===== src/rtl/frame_write_scheduler_pkg.sv =====
`default_nettype none
// ============================================================================
// frame_write_pkg : shared types and constants for frame_write_scheduler
// Revision: 1.0
// ============================================================================
package frame_write_pkg;

  localparam int FB_ADDR_W = 19;

  typedef enum logic [1:0] {
    ARB   = 2'd0,
    CLEAR = 2'd1,
    DRAW  = 2'd2
  } state_e;

  localparam logic [1:0] ST_ARB   = ARB;
  localparam logic [1:0] ST_CLEAR = CLEAR;
  localparam logic [1:0] ST_DRAW  = DRAW;

  typedef struct packed {
    logic [9:0] x;
    logic [9:0] y;
    logic [6:0] w;
    logic [6:0] h;
    logic [7:0] color;
  } rect_t;

endpackage
`default_nettype wire


===== src/rtl/frame_write_scheduler_if.sv =====
`default_nettype none
// ============================================================================
// frame_write_scheduler_if : requester handshake and Frame_Buffer write bus
// Revision: 1.0
// ============================================================================
interface frame_write_scheduler_if #(
  parameter int NUM_REQ = 4
);
  logic                 frame_start;
  logic                 clear_en;
  logic [NUM_REQ-1:0]   req_valid;
  logic [NUM_REQ-1:0]   req_ready;
  logic [NUM_REQ*10-1:0] req_x;
  logic [NUM_REQ*10-1:0] req_y;
  logic [NUM_REQ*7-1:0] req_w;
  logic [NUM_REQ*7-1:0] req_h;
  logic [NUM_REQ*8-1:0] req_color;
  logic [18:0]          fb_wraddress;
  logic [7:0]           fb_data;
  logic                 fb_wren;
  logic [NUM_REQ-1:0]   rect_done;
  logic                 clear_done;
  logic                 busy;

  modport master (
    output frame_start, clear_en, req_valid, req_x, req_y, req_w, req_h, req_color,
    input  req_ready, fb_wraddress, fb_data, fb_wren, rect_done, clear_done, busy
  );

  modport slave (
    input  frame_start, clear_en, req_valid, req_x, req_y, req_w, req_h, req_color,
    output req_ready, fb_wraddress, fb_data, fb_wren, rect_done, clear_done, busy
  );
endinterface
`default_nettype wire


===== src/rtl/frame_write_scheduler_rr_arbiter.sv =====
`default_nettype none
// ============================================================================
// rr_arbiter : combinational round-robin grant, first request at or above ptr
// Revision: 1.0
// ============================================================================
module rr_arbiter #(
  parameter int NUM_REQ = 4,
  parameter int PTR_W   = (NUM_REQ > 1) ? $clog2(NUM_REQ) : 1
) (
  input  logic [NUM_REQ-1:0] req_i,
  input  logic [PTR_W-1:0]   ptr_i,
  input  logic               en_i,
  output logic [NUM_REQ-1:0] grant_o
);

  logic found;

  always_comb begin
    grant_o = '0;
    found   = 1'b0;
    for (int k = 0; k < NUM_REQ; k++) begin
      for (int i = 0; i < NUM_REQ; i++) begin
        if (en_i && !found && req_i[i] && (((int'(ptr_i) + k) % NUM_REQ) == i)) begin
          grant_o[i] = 1'b1;
          found      = 1'b1;
        end
      end
    end
  end

endmodule
`default_nettype wire


===== src/rtl/frame_write_scheduler.sv =====
`default_nettype none
// ============================================================================
// frame_write_scheduler : sole Frame_Buffer writer; frame clear + rect fills
// Revision: 1.0
// ============================================================================
module frame_write_scheduler
  import frame_write_pkg::*;
#(
  parameter int         NUM_REQ     = 4,
  parameter int         H_RES       = 640,
  parameter int         V_RES       = 480,
  parameter logic [7:0] CLEAR_COLOR = 8'h00
) (
  input  logic                  Clk,
  input  logic                  reset_n,
  frame_write_scheduler_if.slave bus
);

  localparam int                   PTR_W     = (NUM_REQ > 1) ? $clog2(NUM_REQ) : 1;
  localparam logic [FB_ADDR_W-1:0] LAST_ADDR = FB_ADDR_W'(H_RES * V_RES - 1);
  localparam logic [FB_ADDR_W-1:0] H_STEP    = FB_ADDR_W'(H_RES);
  localparam logic [FB_ADDR_W-1:0] V_LIM     = FB_ADDR_W'(V_RES);

  logic [1:0]           state_q, state_d;
  logic [PTR_W-1:0]     ptr_q, ptr_d;
  logic [PTR_W-1:0]     owner_q, owner_d;
  rect_t                rect_q, rect_d;
  logic [6:0]           col_q, col_d;
  logic [6:0]           row_q, row_d;
  logic [FB_ADDR_W-1:0] row_base_q, row_base_d;
  logic [FB_ADDR_W-1:0] clr_addr_q, clr_addr_d;
  logic [FB_ADDR_W-1:0] fb_addr_q, fb_addr_d;
  logic [7:0]           fb_data_q, fb_data_d;
  logic                 fb_wren_q, fb_wren_d;
  logic [NUM_REQ-1:0]   rect_done_q, rect_done_d;
  logic                 clear_done_q, clear_done_d;
  logic                 busy_q;

  logic                 clear_req;
  logic                 arb_en;
  logic [NUM_REQ-1:0]   grant;
  logic [FB_ADDR_W-1:0] x_cur, y_cur;
  logic                 clip, empty, last;

  // Ready is also held low during reset so every output reads 0 while reset_n=0.
  assign clear_req = bus.frame_start & bus.clear_en;
  assign arb_en    = reset_n & ~clear_req & (state_q == ST_ARB);

  rr_arbiter #(.NUM_REQ(NUM_REQ), .PTR_W(PTR_W)) u_arb (
    .req_i   (bus.req_valid),
    .ptr_i   (ptr_q),
    .en_i    (arb_en),
    .grant_o (grant)
  );

  assign x_cur = FB_ADDR_W'(rect_q.x) + FB_ADDR_W'(col_q);
  assign y_cur = FB_ADDR_W'(rect_q.y) + FB_ADDR_W'(row_q);
  assign clip  = (x_cur >= H_STEP) || (y_cur >= V_LIM);
  assign empty = (rect_q.w == 7'd0) || (rect_q.h == 7'd0);
  assign last  = empty || ((col_q == rect_q.w - 7'd1) && (row_q == rect_q.h - 7'd1));

  always_comb begin
    state_d      = state_q;
    ptr_d        = ptr_q;
    owner_d      = owner_q;
    rect_d       = rect_q;
    col_d        = col_q;
    row_d        = row_q;
    row_base_d   = row_base_q;
    clr_addr_d   = clr_addr_q;
    fb_addr_d    = fb_addr_q;
    fb_data_d    = fb_data_q;
    fb_wren_d    = 1'b0;
    rect_done_d  = '0;
    clear_done_d = 1'b0;

    if (clear_req) begin
      state_d    = ST_CLEAR;
      clr_addr_d = '0;
    end else begin
      case (state_q)
        ST_ARB: begin
          for (int i = 0; i < NUM_REQ; i++) begin
            if (grant[i]) begin
              rect_d.x     = bus.req_x[10*i +: 10];
              rect_d.y     = bus.req_y[10*i +: 10];
              rect_d.w     = bus.req_w[7*i +: 7];
              rect_d.h     = bus.req_h[7*i +: 7];
              rect_d.color = bus.req_color[8*i +: 8];
              owner_d      = PTR_W'(i);
              ptr_d        = (i == NUM_REQ - 1) ? '0 : PTR_W'(i + 1);
              col_d        = '0;
              row_d        = '0;
              row_base_d   = FB_ADDR_W'(bus.req_y[10*i +: 10]) * H_STEP;
              state_d      = ST_DRAW;
            end
          end
        end
        ST_CLEAR: begin
          fb_wren_d = 1'b1;
          fb_addr_d = clr_addr_q;
          fb_data_d = CLEAR_COLOR;
          if (clr_addr_q == LAST_ADDR) begin
            clear_done_d = 1'b1;
            state_d      = ST_ARB;
          end else begin
            clr_addr_d = clr_addr_q + 1'b1;
          end
        end
        ST_DRAW: begin
          fb_addr_d = row_base_q + x_cur;
          fb_data_d = rect_q.color;
          fb_wren_d = ~empty & ~clip;
          if (last) begin
            rect_done_d[owner_q] = 1'b1;
            state_d              = ST_ARB;
          end else if (col_q == rect_q.w - 7'd1) begin
            col_d      = '0;
            row_d      = row_q + 7'd1;
            row_base_d = row_base_q + H_STEP;
          end else begin
            col_d = col_q + 7'd1;
          end
        end
        default: state_d = ST_ARB;
      endcase
    end
  end

  always_ff @(posedge Clk or negedge reset_n) begin
    if (!reset_n) begin
      state_q      <= ST_ARB;
      ptr_q        <= '0;
      owner_q      <= '0;
      rect_q       <= '0;
      col_q        <= '0;
      row_q        <= '0;
      row_base_q   <= '0;
      clr_addr_q   <= '0;
      fb_addr_q    <= '0;
      fb_data_q    <= '0;
      fb_wren_q    <= 1'b0;
      rect_done_q  <= '0;
      clear_done_q <= 1'b0;
      busy_q       <= 1'b0;
    end else begin
      state_q      <= state_d;
      ptr_q        <= ptr_d;
      owner_q      <= owner_d;
      rect_q       <= rect_d;
      col_q        <= col_d;
      row_q        <= row_d;
      row_base_q   <= row_base_d;
      clr_addr_q   <= clr_addr_d;
      fb_addr_q    <= fb_addr_d;
      fb_data_q    <= fb_data_d;
      fb_wren_q    <= fb_wren_d;
      rect_done_q  <= rect_done_d;
      clear_done_q <= clear_done_d;
      busy_q       <= (state_d != ST_ARB);
    end
  end

  assign bus.req_ready    = grant;
  assign bus.fb_wraddress = fb_addr_q;
  assign bus.fb_data      = fb_data_q;
  assign bus.fb_wren      = fb_wren_q;
  assign bus.rect_done    = rect_done_q;
  assign bus.clear_done   = clear_done_q;
  assign bus.busy         = busy_q;

endmodule
`default_nettype wire


===== src/flat_wrapper.sv =====
// flat-port wrapper written by rule: the top's interface ports become plain ports
module frame_write_scheduler_flat import frame_write_pkg::*;
#(
  parameter int         NUM_REQ     = 4,
  parameter int         H_RES       = 640,
  parameter int         V_RES       = 480,
  parameter logic [7:0] CLEAR_COLOR = 8'h00
)
  (Clk, reset_n, bus_frame_start, bus_clear_en, bus_req_valid, bus_req_x, bus_req_y, bus_req_w, bus_req_h, bus_req_color, bus_req_ready, bus_fb_wraddress, bus_fb_data, bus_fb_wren, bus_rect_done, bus_clear_done, bus_busy);
  frame_write_scheduler_if #(.NUM_REQ(NUM_REQ)) bus_i ();
  input  logic Clk;
  input  logic reset_n;
  input wire logic [$bits(bus_i.frame_start)-1:0] bus_frame_start;
  input wire logic [$bits(bus_i.clear_en)-1:0] bus_clear_en;
  input wire logic [$bits(bus_i.req_valid)-1:0] bus_req_valid;
  input wire logic [$bits(bus_i.req_x)-1:0] bus_req_x;
  input wire logic [$bits(bus_i.req_y)-1:0] bus_req_y;
  input wire logic [$bits(bus_i.req_w)-1:0] bus_req_w;
  input wire logic [$bits(bus_i.req_h)-1:0] bus_req_h;
  input wire logic [$bits(bus_i.req_color)-1:0] bus_req_color;
  output wire logic [$bits(bus_i.req_ready)-1:0] bus_req_ready;
  output wire logic [$bits(bus_i.fb_wraddress)-1:0] bus_fb_wraddress;
  output wire logic [$bits(bus_i.fb_data)-1:0] bus_fb_data;
  output wire logic [$bits(bus_i.fb_wren)-1:0] bus_fb_wren;
  output wire logic [$bits(bus_i.rect_done)-1:0] bus_rect_done;
  output wire logic [$bits(bus_i.clear_done)-1:0] bus_clear_done;
  output wire logic [$bits(bus_i.busy)-1:0] bus_busy;
  assign bus_i.frame_start = bus_frame_start;
  assign bus_i.clear_en = bus_clear_en;
  assign bus_i.req_valid = bus_req_valid;
  assign bus_i.req_x = bus_req_x;
  assign bus_i.req_y = bus_req_y;
  assign bus_i.req_w = bus_req_w;
  assign bus_i.req_h = bus_req_h;
  assign bus_i.req_color = bus_req_color;
  assign bus_req_ready = bus_i.req_ready;
  assign bus_fb_wraddress = bus_i.fb_wraddress;
  assign bus_fb_data = bus_i.fb_data;
  assign bus_fb_wren = bus_i.fb_wren;
  assign bus_rect_done = bus_i.rect_done;
  assign bus_clear_done = bus_i.clear_done;
  assign bus_busy = bus_i.busy;
  frame_write_scheduler #(.NUM_REQ(NUM_REQ), .H_RES(H_RES), .V_RES(V_RES), .CLEAR_COLOR(CLEAR_COLOR)) u_core (.Clk(Clk), .reset_n(reset_n), .bus(bus_i));
endmodule

===== config.mk =====
export PLATFORM = ihp-sg13g2
export DESIGN_NAME = frame_write_scheduler_flat
export DESIGN_NICKNAME = d
export VERILOG_FILES = /design/src/rtl/frame_write_scheduler_pkg.sv /design/src/rtl/frame_write_scheduler_if.sv /design/src/rtl/frame_write_scheduler_rr_arbiter.sv /design/src/rtl/frame_write_scheduler.sv /design/src/flat_wrapper.sv
export SDC_FILE = /design/constraint.sdc
export NUM_CORES = 1
export LEC_CHECK = 0
export BUFFER_PORTS_ARGS = -buffer_cell sg13g2_buf_2
export CAP_MARGIN = 20
export CORE_UTILIZATION = 60
export CTS_CLUSTER_DIAMETER = 120
export DETAILED_ROUTE_END_ITERATION = 12
export PLACE_DENSITY = 0.89
export SYNTH_ARGS = -nofsm -noshare
export SYNTH_HDL_FRONTEND = slang
export SYNTH_SLANG_ARGS = --single-unit

===== constraint.sdc =====
create_clock -name Clk -period 4.6 [get_ports Clk]
set_clock_uncertainty 0.1 [all_clocks]
set_input_delay 0.46 -clock Clk [delete_from_list [all_inputs] [get_ports Clk]]
set_output_delay 0.46 -clock Clk [all_outputs]
set_load 0.05 [all_outputs]

Word-level counts from Yosys, hierarchy flattened
Cells that the tools add are included.
{"block": "op_classes", "add_sub_neg": 12, "n_mul": 4, "magnitude_cmp": 4, "eq_ne": 21, "mux": 82, "bitwise": 10, "reduce_logical": 87}
{"op": "$mux 19", "n": 9}
{"op": "$mux 42", "n": 4}
{"op": "$logic_not 32->1", "n": 4}
{"op": "$pmux 19 s2", "n": 2}
{"op": "$mux 7", "n": 8}
{"op": "$logic_and 1x1->1", "n": 49}
{"op": "$mul 10x3->12 const B", "n": 4}
{"op": "$mux 1", "n": 35}
{"op": "$mux 2", "n": 15}
{"op": "$pmux 7 s2", "n": 2}
{"op": "$add 10x7->11", "n": 2}
{"op": "$add 19x1->19 const B", "n": 1}
{"op": "$add 19x10->19 const B", "n": 1}
{"op": "$add 19x19->19", "n": 1}
{"op": "$eq 19x19->1 const B", "n": 1}
{"op": "$ge 19x10->1 const B", "n": 1}
{"op": "$ge 19x9->1 const B", "n": 1}
{"op": "$eq 3x3->1 const B", "n": 6}
{"op": "$pmux 8 s2", "n": 1}
{"op": "$logic_not 1->1", "n": 15}
{"op": "$add 7x1->7 const B", "n": 2}
{"op": "$eq 7x7->1", "n": 2}
{"op": "$logic_not 7->1", "n": 2}
{"op": "$sub 7x1->7 const B", "n": 2}
{"op": "26 further kinds", "n": 50}
{"block": "totals", "regBits": 134, "output_inout_bits": 38, "word_cells": 238}

Logic depth before layout (Yosys ltp)
Gate-level depths: netlist (run 1).
{"block": "depth", "word_depth": 86, "ltp_mapped": 15, "mapped_depth_nobuf": 10}

By module
Synthesis (run 1) repeated with hierarchy kept, for this count alone.
{"block": "unflattened", "hier_cells": 1625, "area_unflattened_um2": 20070.9}
{"mod": "frame_write_scheduler", "n_inst": 1, "cells_each": 1590, "area_per_inst_um2": 19724.4, "seq_area_each_um2": 6221.6}
{"mod": "rr_arbiter", "n_inst": 1, "cells_each": 35, "area_per_inst_um2": 346.5, "seq_area_each_um2": 0.0}

Worst setup path after synthesis (run 1)
OpenSTA, ideal clock, no wires.
{"block": "synth_timing", "path_type": "input to register", "start": "input bus_req_valid[1]", "end": "register u_core.row_base_q[15]", "t_arrival_ps": 1745, "slack_ps": 2631, "path_stages": 13, "path_buffers": 4, "path_cell_list": "nor2_1 > o21ai_1 > or3_1 > buf_8 > inv_4 > a221oi_1 > buf_4 > a221oi_1 > buf_2 > and3_1 > buf_4 > a21oi_1 > or4_1"}
{"block": "synth_via", "elab_chain_len": 75, "word_cells_on_any_way": 93}
{"item": "start: declaration", "line_no": "flat_wrapper.sv:15", "source": "input wire logic [$bits(bus_i.req_valid)-1:0] bus_req_valid;"}
{"item": "$logic_and 1x1->1 (2 in series)", "line_no": "frame_write_scheduler_rr_arbiter.sv:23", "source": "if (en_i && !found && req_i[i] && (((int'(ptr_i) + k) % NUM_REQ) == i)) begin"}
{"item": "$mux 1", "line_no": "frame_write_scheduler_rr_arbiter.sv:23"}
{"item": "$logic_not 1->1", "line_no": "frame_write_scheduler_rr_arbiter.sv:23"}
{"item": "$logic_and 1x1->1 (3 in series)", "line_no": "frame_write_scheduler_rr_arbiter.sv:23"}
{"item": "$mux 1", "line_no": "frame_write_scheduler_rr_arbiter.sv:23"}
{"item": "$logic_not 1->1", "line_no": "frame_write_scheduler_rr_arbiter.sv:23"}
{"item": "$logic_and 1x1->1 (3 in series)", "line_no": "frame_write_scheduler_rr_arbiter.sv:23"}
{"item": "$mux 1", "line_no": "frame_write_scheduler_rr_arbiter.sv:23"}
{"item": "[... 50 more ...]"}
{"item": "$logic_not 1->1", "line_no": "frame_write_scheduler_rr_arbiter.sv:23"}
{"item": "$logic_and 1x1->1 (3 in series)", "line_no": "frame_write_scheduler_rr_arbiter.sv:23"}
{"item": "$mux 1", "line_no": "frame_write_scheduler_rr_arbiter.sv:23"}
{"item": "$logic_not 1->1", "line_no": "frame_write_scheduler_rr_arbiter.sv:23"}
{"item": "$logic_and 1x1->1 (3 in series)", "line_no": "frame_write_scheduler_rr_arbiter.sv:23"}
{"item": "$mux 1", "line_no": "frame_write_scheduler_rr_arbiter.sv:23"}
{"item": "$ne 5x5->1 (no line) or $mux 19 (tied branches)"}
{"item": "$reduce_and 5->1 (no line) or $pmux 19 s2 (tied branches)"}
{"item": "end signal: assignment", "line_no": "frame_write_scheduler.sv:153", "source": "row_base_q <= row_base_d;"}
{"item": "end: declaration", "line_no": "frame_write_scheduler.sv:30", "source": "logic [FB_ADDR_W-1:0] row_base_q, row_base_d;"}
Parallel ways exist; a longest one is shown, timed or not.
A chain may end at the register's enable or synchronous reset.

Worst setup path in the final report (run 1)
{"block": "layout_timing", "start": "register u_core.state_q[0]", "end": "register u_core.rect_q[34] (netlist bit)"}
{"block": "layout_via", "elab_chain_len": 82, "word_cells_on_any_way": 99}
{"item": "start: declaration", "line_no": "frame_write_scheduler.sv:24", "source": "logic [1:0] state_q, state_d;"}
{"item": "start signal: assignment", "line_no": "frame_write_scheduler.sv:147", "source": "state_q <= state_d;"}
{"item": "$logic_not 2->1 (*)", "line_no": "frame_write_scheduler.sv:47, frame_write_scheduler.sv:81"}
{"item": "$and 1x1->1", "line_no": "frame_write_scheduler.sv:47", "source": "assign arb_en = reset_n & ~clear_req & (state_q == ST_ARB);"}
{"item": "$logic_and 1x1->1 (2 in series)", "line_no": "frame_write_scheduler_rr_arbiter.sv:23"}
{"item": "$mux 1", "line_no": "frame_write_scheduler_rr_arbiter.sv:23"}
{"item": "$logic_not 1->1", "line_no": "frame_write_scheduler_rr_arbiter.sv:23"}
{"item": "$logic_and 1x1->1 (3 in series)", "line_no": "frame_write_scheduler_rr_arbiter.sv:23"}
{"item": "$mux 1", "line_no": "frame_write_scheduler_rr_arbiter.sv:23"}
{"item": "$logic_not 1->1", "line_no": "frame_write_scheduler_rr_arbiter.sv:23"}
{"item": "[... 59 more ...]"}
{"item": "$logic_not 1->1", "line_no": "frame_write_scheduler_rr_arbiter.sv:23"}
{"item": "$logic_and 1x1->1 (3 in series)", "line_no": "frame_write_scheduler_rr_arbiter.sv:23"}
{"item": "$mux 1", "line_no": "frame_write_scheduler_rr_arbiter.sv:23"}
{"item": "$logic_not 1->1", "line_no": "frame_write_scheduler_rr_arbiter.sv:23"}
{"item": "$logic_and 1x1->1 (3 in series)", "line_no": "frame_write_scheduler_rr_arbiter.sv:23"}
{"item": "$mux 1", "line_no": "frame_write_scheduler_rr_arbiter.sv:23"}
{"item": "$reduce_bool 4->1 (no line)"}
{"item": "$reduce_and 3->1 (no line)"}
{"item": "end signal: assignment", "line_no": "frame_write_scheduler.sv:150", "source": "rect_q <= rect_d;"}
{"item": "end: declaration", "line_no": "frame_write_scheduler.sv:27", "source": "rect_t rect_q, rect_d;"}
Every way passes the cells marked *; elsewhere a longest branch is shown, timed or not.

==> results of run 1 <==
## routing by layer
metal	global-route usage [%]	vias to the layer above	share of wire, %
Metal2	34.7	5318	50
Metal1	-	5789	-
Metal4	1.27	12	9.1
Metal3	19.2	677	41
Metal5	0	-	0.16
## cell type report
| type | instances | area [sq um] | share of cell area [%] |
|---|---|---|---|
| sequential | 127 | 6220 | 27.3 |
| clock buffer | 49 | 1500 | 6.60 |
| multi-input combinational | 1155 | 11700 | 51.4 |
| clock inverter | 1 | 5.44 | 0.0239 |
| timing repair buffer | 355 | 2960 | 13.0 |
| inverter | 70 | 388 | 1.70 |
## Yosys cell counts, drive strengths merged
library cell,number
or4,8
nor2,101
nor2b,26
dfrbpq,127
nand2b,27
and2,33
or2,25
nand2,206
xor2,35
nor3,32
xnor2,67
and4,7
nand4,14
mux2,56
nand3b,10
nor4,17
o21ai,157
buf,148
a21oi,155
nand3,31
and3,14
or3,3
a21o,33
inv,70
a22oi,55
a221oi,43
## state kept, by name (all words and copies together) (netlist names), 2 cells and up
register,cells
u_core.owner_q,2
u_core.ptr_q,2
u_core.clr_addr_q,19
u_core.row_q,7
u_core.state_q,2
u_core.rect_q,42
u_core.row_base_q,12
u_core.bus.fb_wraddress,19
u_core.bus.rect_done,4
u_core.col_q,7
u_core.bus.fb_data,8
## power groups by stage
| stage | sequential, mW | combinational [mW] | clock [mW] |
|---|---|---|---|
| 2_1_floorplan | 2.00 | 0.695 | 0 |
| 6_report | 2.09 | 0.893 | 1.44 |
| 5_1_grt | 2.12 | 0.975 | 1.50 |
| 3_3_place_gp | 2.08 | 0.829 | 0 |
| 4_1_cts | 2.09 | 0.878 | 1.44 |
| 3_5_place_dp | 2.09 | 0.861 | 0 |
## through the flow
step	cell area, sq um	utilization, %
5_1_grt	22800	71.3
6_report	22800	71.3
2_1_floorplan	19500	-
3_3_place_gp	21300	66.6
4_1_cts	22800	71.3
3_5_place_dp	21300	66.6
## cell families (layout without fill, tap and decap cells)
group                     count (synthesis)  after routing
AOI/OAI and AO/OA                       443            443
xor gates and xnor gates                102            102
buffers and inverters                   218            475
DFF                                     127            127
muxes                                    56             56
and+or+nand+nor                         554            554
## placed cells by master (no fill, tap or decap)
master      n
and4_1      7
buf_1     142
nand4_1    14
nand3b_1   10
inv_4       1
a21oi_1   154
a21oi_2     1
xor2_1     35
buf_16     16
a21o_1     33
buf_8      33
a221oi_1   43
nand3_1    31
a22oi_1    55
inv_1      69
buf_2     213
nor2_1    101
or2_1      25
nand2b_1   27
nor3_1     32
nand2_1   206
and3_1     14
and2_1     33
mux2_1     56
nor4_1     14
or4_1       8
or3_1       3
xnor2_1    67
nor4_2      3
dfrbpq_1  127
o21ai_1   157
nor2b_1    26
inv_2       1
## worst max-delay path by stage
| stage | cells past startpoint | slack [ns] | endpoint |
|---|---|---|---|
| global placement | 14 | 1.85 | u_core.rect_q[21] |
| global route | 13 | 1.73 | u_core.rect_q[34] |
| finish | 13 | 1.93 | u_core.rect_q[34] |
| detailed placement | 14 | 1.74 | u_core.rect_q[41] |
| CTS | 13 | 1.98 | u_core.rect_q[41] |
| floorplan | 13 | 2.63 | u_core.row_base_q[15] |
==> reports/metrics.cfg, run 1 <==
[detailed_routing]
drt_first_pass_iters = 5
metal3WireLength_microns = 19600
ant_nets = 0
routedWlPerCell_microns = 27.2
drc_errors = 0
vias = 11800
routed_wirelength_microns = 47800
wl_metal4_microns = 4330
drt-initial-drc-count = 863
vias_per_cell = 6.71
drt-metal2-wl_microns = 23800

[clocking]
cts_root_buf = buf_8
postCtsHoldBufs = 0
numCtsBuffers = 49
cts_buffer_depth = 3
cts_resized = 0
clock-sinks = 127
clk_pin_slew_worst_paths_ns = 0.03
ctsHtreeMaxLevel = 5
postCtsSetupBuffers = 0
clock_latency_ns = 0.36
cts_tree = done

[die]
rows = 47
taps = 0
die_h_microns = 215
ios = 214
die_area_sq_um = 46400
initial_core_util_pct = 61.1
placeableCoreArea_sq_um = 32000
die_x_microns = 215

[sta]
worst_slew_pin_slew_ns = 0.466
finalHoldViolCount = 0
setup_viol = 0
period_needed_ns = 2.67
hold_ws_ns = 0.188
rsz0062_at_grt = false
finalSetupTns_ns = 0
setup_slack_ns = 1.93
period_share_pct = 58.1
fmax_mhz = 374
final-max-slew-violation-count = 0
relSlewSlack_pct = 81.4
fanout_violations = 1

[worst_setup_path]
r2r-end = u_core.rect_q[34]
slowest_stage = nand3_1
critPathBufInv = 5
critical_path.max_fanout = 8
r2r_cells = 13
required_ns = 4.74
r2r_slack_ns = 1.93
path_cells = a21oi_2 -> and3_1 -> nand3_1 -> inv_1 -> buf_1 -> buf_1 -> buf_1 -> buf_1 -> nand2_1 -> a21oi_1 -> a21oi_1 -> o21ai_1 -> mux2_1
critical_path_arrival_ns = 2.81
reg2reg_from = u_core.state_q[0]
cp-start-kind = flop
cp_common_cell = buf_1
crit_family = buffers and inverters
crit_type = flop to flop
crit_path_end_kind = flop
cp-startpoint = u_core.state_q[0]
max_stage_delay_ns = 0.35

[layout]
layout.nets = 1934
diodes = 0
syn_to_final_growth_pct = 16.7
drive_above_1_share_pct = 15.3
fillers = 1549
final_cells = 1757

[pwr]
peakVddDrop_v = 0.00621
switching_share_pct = 24.9
p_total_mw = 4.42
power.share.combinational_pct = 20.2
p_per_area_nw_per_um2 = 194
p_leak_nw = 716
p_switching_mw = 1.10
p_clk_share_pct = 32.5
cellInternalPower_mw = 3.32
seqPwrFrac_pct = 47.3

[synthesis]
synth_compound_area_share_pct = 22.9
ys_types = 33
synth-xor-area-share_pct = 7.58
synth_area_sq_um = 19500
synth_top_area_share_pct = 31.9
synth_comb_area_leader = simple AND/OR/NAND/NOR gates
netlist_top_cells_area = dfrbpq_1 (32%), nand2_1 (7.7%), o21ai_1 (7.3%), a21oi_1 (7.2%), mux2_1 (5.2%)
synth-simple-area-share_pct = 24.3
ys_seq_area_share_pct = 31.9
yosysTopAreaCell = dfrbpq_1
yosys_warnings = 1
syn_nets = 1676
synth.avg_cell_area_sq_um = 13.0
ys_ff_latch = 127
syn_inst = 1500
synthMuxAreaShare_pct = 5.20

[global_routing]
antenna_found_initial = 0
grt_pass1_vias = 11200
grt_first_pass_wirelength_microns = 73600
grt_max_degree = 17
grt-ovfl-total = 0
grt_use_total_pct = 13.4

[placement]
post-place-ws_ns = 1.74
hpwl_microns = 37300
routabilityCongestion = 0.588
io_buffers = 213
dp.cells = 1707

[min_path]
min_path_type = flop to flop
min_path_cells = 1
hold_path_end = u_core.bus.rect_done[1]
worstHoldStart = u_core.owner_q[0]

[run_status]
outcome = finished with violations
failed_checks = max-fanout violations

[job]
maxCapViolCount = 0

Note: power is estimated with default switching activity, not from simulation.
==> inputs of run 2 (changes only) <==
--- a/config.mk
+++ b/config.mk
@@ -7,10 +7,10 @@
 export LEC_CHECK = 0
 export BUFFER_PORTS_ARGS = -buffer_cell sg13g2_buf_2
 export CAP_MARGIN = 20
-export CORE_UTILIZATION = 60
+export CORE_UTILIZATION = 59
 export CTS_CLUSTER_DIAMETER = 120
 export DETAILED_ROUTE_END_ITERATION = 12
-export PLACE_DENSITY = 0.89
+export PLACE_DENSITY = 0.88
 export SYNTH_ARGS = -nofsm -noshare
 export SYNTH_HDL_FRONTEND = slang
 export SYNTH_SLANG_ARGS = --single-unit
==> constraint.sdc (replaced) <==
create_clock -name Clk -period 2.5 [get_ports Clk]
set_clock_uncertainty 0.1 [all_clocks]
set_input_delay 0.25 -clock Clk [delete_from_list [all_inputs] [get_ports Clk]]
set_output_delay 0.25 -clock Clk [all_outputs]
set_load 0.05 [all_outputs]
==> reports/metrics.cfg, run 2 (synthesis gave the netlist of run 1 again) <==
[placement]
post-place-ws_ns = 0.308  ; -1.43 ns
hpwl_microns = 38300  ; +2.9%
placed_area_sq_um = 21500  ; +1.1%
io_buffers = 213  ; unchanged
routabilityCongestion = 0.592  ; +0.66%

[clocking]
cts_tree = done
postCtsSetupBuffers = 0  ; unchanged
clk_pin_slew_worst_paths_ns = 0.02  ; about the same
numCtsBuffers = 49  ; unchanged
cts_resized = 0  ; unchanged
ctsHtreeMaxLevel = 5  ; unchanged
clock-sinks = 127  ; unchanged
clock_latency_ns = 0.37  ; about the same
cts_buffer_depth = 3  ; unchanged
postCtsHoldBufs = 0  ; unchanged
cts_root_buf = buf_8

[sta]
setup_slack_ns = 0.160  ; -1.77 ns
finalSetupTns_ns = 0  ; unchanged
setup_viol = 0  ; unchanged
period_share_pct = 93.6
fanout_violations = 1  ; unchanged
rsz0062_at_grt = false
worst_slew_pin_slew_ns = 0.433  ; -0.0335 ns
period_needed_ns = 2.34
relSlewSlack_pct = 82.7  ; +1.3 points
final-max-slew-violation-count = 0  ; unchanged
finalHoldViolCount = 0  ; unchanged
fmax_mhz = 427

[detailed_routing]
routed_wirelength_microns = 48000  ; +0.37%
vias_per_cell = 6.74  ; +0.35%
vias = 12000  ; +1.3%
ant_nets = 0  ; unchanged
drc_errors = 0  ; unchanged
drt-initial-drc-count = 916  ; +6.1%
routedWlPerCell_microns = 27.1  ; -0.60%
drt_first_pass_iters = 6  ; +1

[layout]
top_register = u_core.rect_q
fillers = 1474  ; -4.8%
diodes = 0  ; unchanged
mostFrequentLayoutCell = buf_2
syn_to_final_growth_pct = 17.9
layout.nets = 1951  ; +0.88%
layout_common_cells = buf_2 (218), nand2_1 (206), o21ai_1 (157)
largest_reg_flops = 42  ; unchanged
final_area_sq_um = 23000  ; +1.0%
drive_above_1_share_pct = 15.8  ; +0.53 points

[worst_setup_path]
r2r-end = u_core.row_base_q[15]
cp-start-kind = flop
cp-endpoint = bus_req_ready[3]
crit_path_end_kind = primary output
reg2reg_from = u_core.ptr_q[1]
r2r_cells = 9  ; -4
critical_path.max_fanout = 8  ; unchanged
required_ns = 2.15  ; -2.59 ns
r2r_slack_ns = 0.37  ; -1.56 ns
crit_type = flop to primary output
cp-startpoint = u_core.state_q[1]
critical_path_arrival_ns = 1.99  ; -0.82 ns

[pwr]
p_per_area_nw_per_um2 = 353  ; +82%
peakVddDrop_v = 0.0158  ; +150%
p_leak_nw = 741  ; +3.5%
p_total_mw = 8.13  ; +84%

[die]
initial_core_util_pct = 60.6  ; -0.48 points
die_h_microns = 217  ; +0.71%
placeableCoreArea_sq_um = 32200  ; +0.80%
die_area_sq_um = 47100  ; +1.4%
rows = 47  ; unchanged
ios = 214  ; unchanged
taps = 0  ; unchanged
die_x_microns = 217  ; +0.71%

[job]
maxCapViolCount = 0  ; unchanged

[min_path]
min_path_type = input pin to async pin

[global_routing]
grt_use_total_pct = 13.3  ; -0.064 points
grt-ovfl-total = 0  ; unchanged
antenna_found_initial = 0  ; unchanged
grt_pass1_vias = 11500  ; +2.8%
grt_max_degree = 17  ; unchanged
grt_first_pass_wirelength_microns = 75300  ; +2.4%

[run_status]
outcome = finished with violations
failed_checks = max-fanout violations

run 2: changes by cell type in the layout (fill, tap and decap cells not counted):
cell | before | now
buf_4 | 0 | 1
buf_8 | 33 | 39
buf_2 | 213 | 218
buf_1 | 142 | 147
run 2: worst min-delay path by stage:
stage,start,to,slack [ns],cells after the start
detailed placement,u_core.owner_q[0],u_core.bus.rect_done[2],0.19,1
global route,reset_n,u_core.rect_q[3],0.01,1
global placement,u_core.owner_q[0],u_core.bus.rect_done[2],0.17,1
finish,reset_n,u_core.rect_q[3],0.03,1
floorplan,u_core.owner_q[0],u_core.bus.rect_done[2],0.14,1
CTS,reset_n,u_core.rect_q[3],0.02,1
run 2: final cells by class:
cell class | count | area (sq um) | area share, %
multi-input combinational | 1155 | 11700 | 50.9
timing repair buffer | 372 | 3200 | 13.9
inverter | 70 | 388 | 1.69
clock buffer | 49 | 1500 | 6.53
sequential | 127 | 6220 | 27.0
clock inverter | 1 | 5.44 | 0.0236
run 2: critical path: stages (launching register included):
cell	delay (ns)
dfrbpq_1	0.21
inv_2	0.12
nand3_1	0.09
or3_1	0.21
inv_4	0.04
buf_1	0.17
buf_1	0.24
buf_1	0.18
buf_1	0.18
buf_2	0.19
run 2: per-layer routing:
metal	track usage [%]	routed length, microns	vias up
Metal2	35.0	24600	5488
Metal1	-	-	5833
Metal5	0	88	-
Metal3	19.4	19700	625
Metal4	0.624	3600	6
run 2: report_power, final:
part / switching [mW] / internal [mW]
clock: 0.760 / 1.89
sequential: 0.409 / 3.43
combinational: 0.853 / 0.784
run 2: metrics by stage:
step                      util, %  cells  hold WS (ns)
after global routing         71.5   1774        0.0103
final                        71.5   1774        0.0336
after global placement       66.8   1724         0.172
after CTS                    71.5   1774        0.0232
after detailed placement     66.8   1724         0.187
after floorplan                 -   1500         0.142
==> inputs of run 3 (changes only) <==
--- a/config.mk
+++ b/config.mk
@@ -8,9 +8,11 @@
 export BUFFER_PORTS_ARGS = -buffer_cell sg13g2_buf_2
 export CAP_MARGIN = 20
 export CORE_UTILIZATION = 59
+export CTS_BUF_LIST = sg13g2_buf_8
 export CTS_CLUSTER_DIAMETER = 120
 export DETAILED_ROUTE_END_ITERATION = 12
 export PLACE_DENSITY = 0.88
+export RECOVER_POWER = 50
 export SYNTH_ARGS = -nofsm -noshare
 export SYNTH_HDL_FRONTEND = slang
 export SYNTH_SLANG_ARGS = --single-unit
==> reports/metrics.cfg, run 3 (synthesis gave the netlist of run 1 again) <==
[pwr]
p_per_area_nw_per_um2 = 335  ; -5.0%
p_leak_nw = 745  ; +0.50%
peakVddDrop_v = 0.0181  ; +15%

[min_path]
worstHoldStart = bus_req_y[39]
min_path_cells = 3
min_path_type = input pin to flop
hold_path_end = u_core.rect_q[31]

[clocking]
ctsHtreeMaxLevel = 5  ; unchanged
cts_resized = 0  ; unchanged
cts_buffer_depth = 3  ; unchanged
clk_pin_slew_worst_paths_ns = 0.02  ; about the same
cts_root_buf = buf_8
postCtsHoldBufs = 0  ; unchanged
postCtsSetupBuffers = 0  ; unchanged
clock_latency_ns = 0.31  ; -0.06 ns
numCtsBuffers = 49  ; unchanged
clock-sinks = 127  ; unchanged
cts_tree = done

[layout]
ff_latch_area_sq_um = 6220  ; unchanged
top_register = u_core.rect_q
largest_reg_flops = 42  ; unchanged
drive_above_1_share_pct = 13.8  ; -2.0 points
multiInputGateArea_sq_um = 11700  ; unchanged
fillers = 1544  ; +4.7%
syn_to_final_growth_pct = 15.8
diodes = 0  ; unchanged
mostFrequentLayoutCell = nand2_1
layout_common_cells = nand2_1 (206), buf_1 (183), buf_2 (182)
final_core_util_pct = 70.2  ; -1.3 points
layout.nets = 1951  ; unchanged

[global_routing]
grt_first_pass_wirelength_microns = 74300  ; -1.3%
grt_use_total_pct = 13.1  ; -0.18 points
grt-ovfl-total = 0  ; unchanged
grt_pass1_vias = 11400  ; -0.52%
grt_max_degree = 17  ; unchanged
antenna_found_initial = 0  ; unchanged

[sta]
rsz0062_at_grt = false
fanout_violations = 1  ; unchanged
finalHoldViolCount = 0  ; unchanged
setup_viol = 0  ; unchanged
period_share_pct = 91.5  ; -2.1 points
worst_slew_pin_slew_ns = 0.436  ; +0.00305 ns
final-max-slew-violation-count = 0  ; unchanged
period_needed_ns = 2.29  ; -0.0537 ns
fmax_mhz = 437  ; +2.3%
finalSetupTns_ns = 0  ; unchanged
relSlewSlack_pct = 82.6  ; -0.12 points

[worst_setup_path]
r2r-end = u_core.row_base_q[15]
slowest_stage = buf_1
critical_path_arrival_ns = 1.94  ; -0.05 ns
cp_common_cell = buf_1
r2r_slack_ns = 0.39  ; +0.02 ns
crit_type = flop to primary output
cp-start-kind = flop
max_stage_delay_ns = 0.23  ; about the same
reg2reg_from = u_core.rect_q[9]
path_cells = inv_2 -> nand3_1 -> or3_1 -> inv_4 -> buf_1 -> buf_1 -> buf_1 -> buf_1 -> buf_2
r2r_cells = 9  ; unchanged
critical_path.max_fanout = 8  ; unchanged
crit_path_end_kind = primary output
required_ns = 2.15  ; about the same

[detailed_routing]
routed_wirelength_microns = 47500  ; -0.94%
vias_per_cell = 6.69  ; -0.72%
vias = 11900  ; -0.72%
ant_nets = 0  ; unchanged
drt_first_pass_iters = 5  ; -1
routedWlPerCell_microns = 26.8  ; -0.94%
drc_errors = 0  ; unchanged
drt-initial-drc-count = 1019  ; +11%

[placement]
io_buffers = 213  ; unchanged
hpwl_microns = 38300  ; unchanged
routabilityCongestion = 0.592  ; unchanged

[run_status]
failed_checks = max-fanout violations
outcome = finished with violations

[die]
taps = 0  ; unchanged
die_area_sq_um = 47100  ; unchanged
placeableCoreArea_sq_um = 32200  ; unchanged
die_h_microns = 217  ; unchanged
initial_core_util_pct = 60.6  ; unchanged
die_x_microns = 217  ; unchanged
ios = 214  ; unchanged
rows = 47  ; unchanged

[job]
maxCapViolCount = 0  ; unchanged

## run 3: changes by cell type in the layout (fill, tap and decap cells not counted)
| cell | before | now |
|---|---|---|
| buf_1 | 147 | 183 |
| buf_16 | 16 | 0 |
| buf_2 | 218 | 182 |
| buf_8 | 39 | 55 |
## run 3: report_power, final
| group | switching [mW] | total (mW) | internal, mW |
|---|---|---|---|
| registers | 0.409 | 3.84 | 3.43 |
| clock network | 0.684 | 2.12 | 1.43 |
| logic | 0.853 | 1.63 | 0.778 |
## run 3: worst max-delay path by stage
stage / start / to / slack [ns] / depth (start not counted)
3_5_place_dp: bus_clear_en / u_core.rect_q[33] / 0.31 / 13
6_report: u_core.state_q[1] / bus_req_ready[3] / 0.21 / 9
5_1_grt: u_core.state_q[0] / bus_req_ready[3] / 0.06 / 9
2_1_floorplan: bus_req_valid[1] / u_core.row_base_q[15] / 0.74 / 13
3_3_place_gp: bus_clear_en / u_core.rect_q[34] / 0.40 / 13
4_1_cts: u_core.state_q[1] / bus_req_ready[3] / 0.23 / 9
## run 3: worst max-delay path, delay by kind of cell (launching register included)
| kind | cells | cell delay (ns) |
|---|---|---|
| buf+inv | 7 | 1.11 |
| simple gates | 2 | 0.30 |
| flops | 1 | 0.22 |
## run 3: area by class of cell
type                    count  area share (%)
flip-flops and latches    127            27.5
inverters                  70            1.72
clock buffers              49            5.11
clock inverters             1          0.0241
repair buffers            372            13.9
multi-input cells        1155            51.8
## run 3: metal layers
| layer | global-route usage (%) | up-vias | routed length, microns |
|---|---|---|---|
| Metal2 | 34.4 | 5436 | 24500 |
| Metal3 | 19.1 | 588 | 19600 |
| Metal4 | 0.791 | 4 | 3430 |
| Metal5 | 0 | - | 25 |
| Metal1 | - | 5838 | - |
## run 3: stage by stage
| step | worst slack [ns] | instance area, sq um | power [mW] | hold WS (ns) | instances |
|---|---|---|---|---|---|
| finish | 0.214 | 22600 | 7.59 | 0.0990 | 1774 |
| global route | 0.0627 | 22600 | 7.88 | 0.101 | 1774 |
| CTS | 0.231 | 22700 | 7.56 | 0.0894 | 1774 |
| detailed placement | 0.308 | 21500 | 5.44 | 0.187 | 1724 |
| global placement | 0.396 | 21500 | 5.35 | 0.172 | 1724 |
| floorplan | 0.741 | 19500 | 4.97 | 0.142 | 1500 |
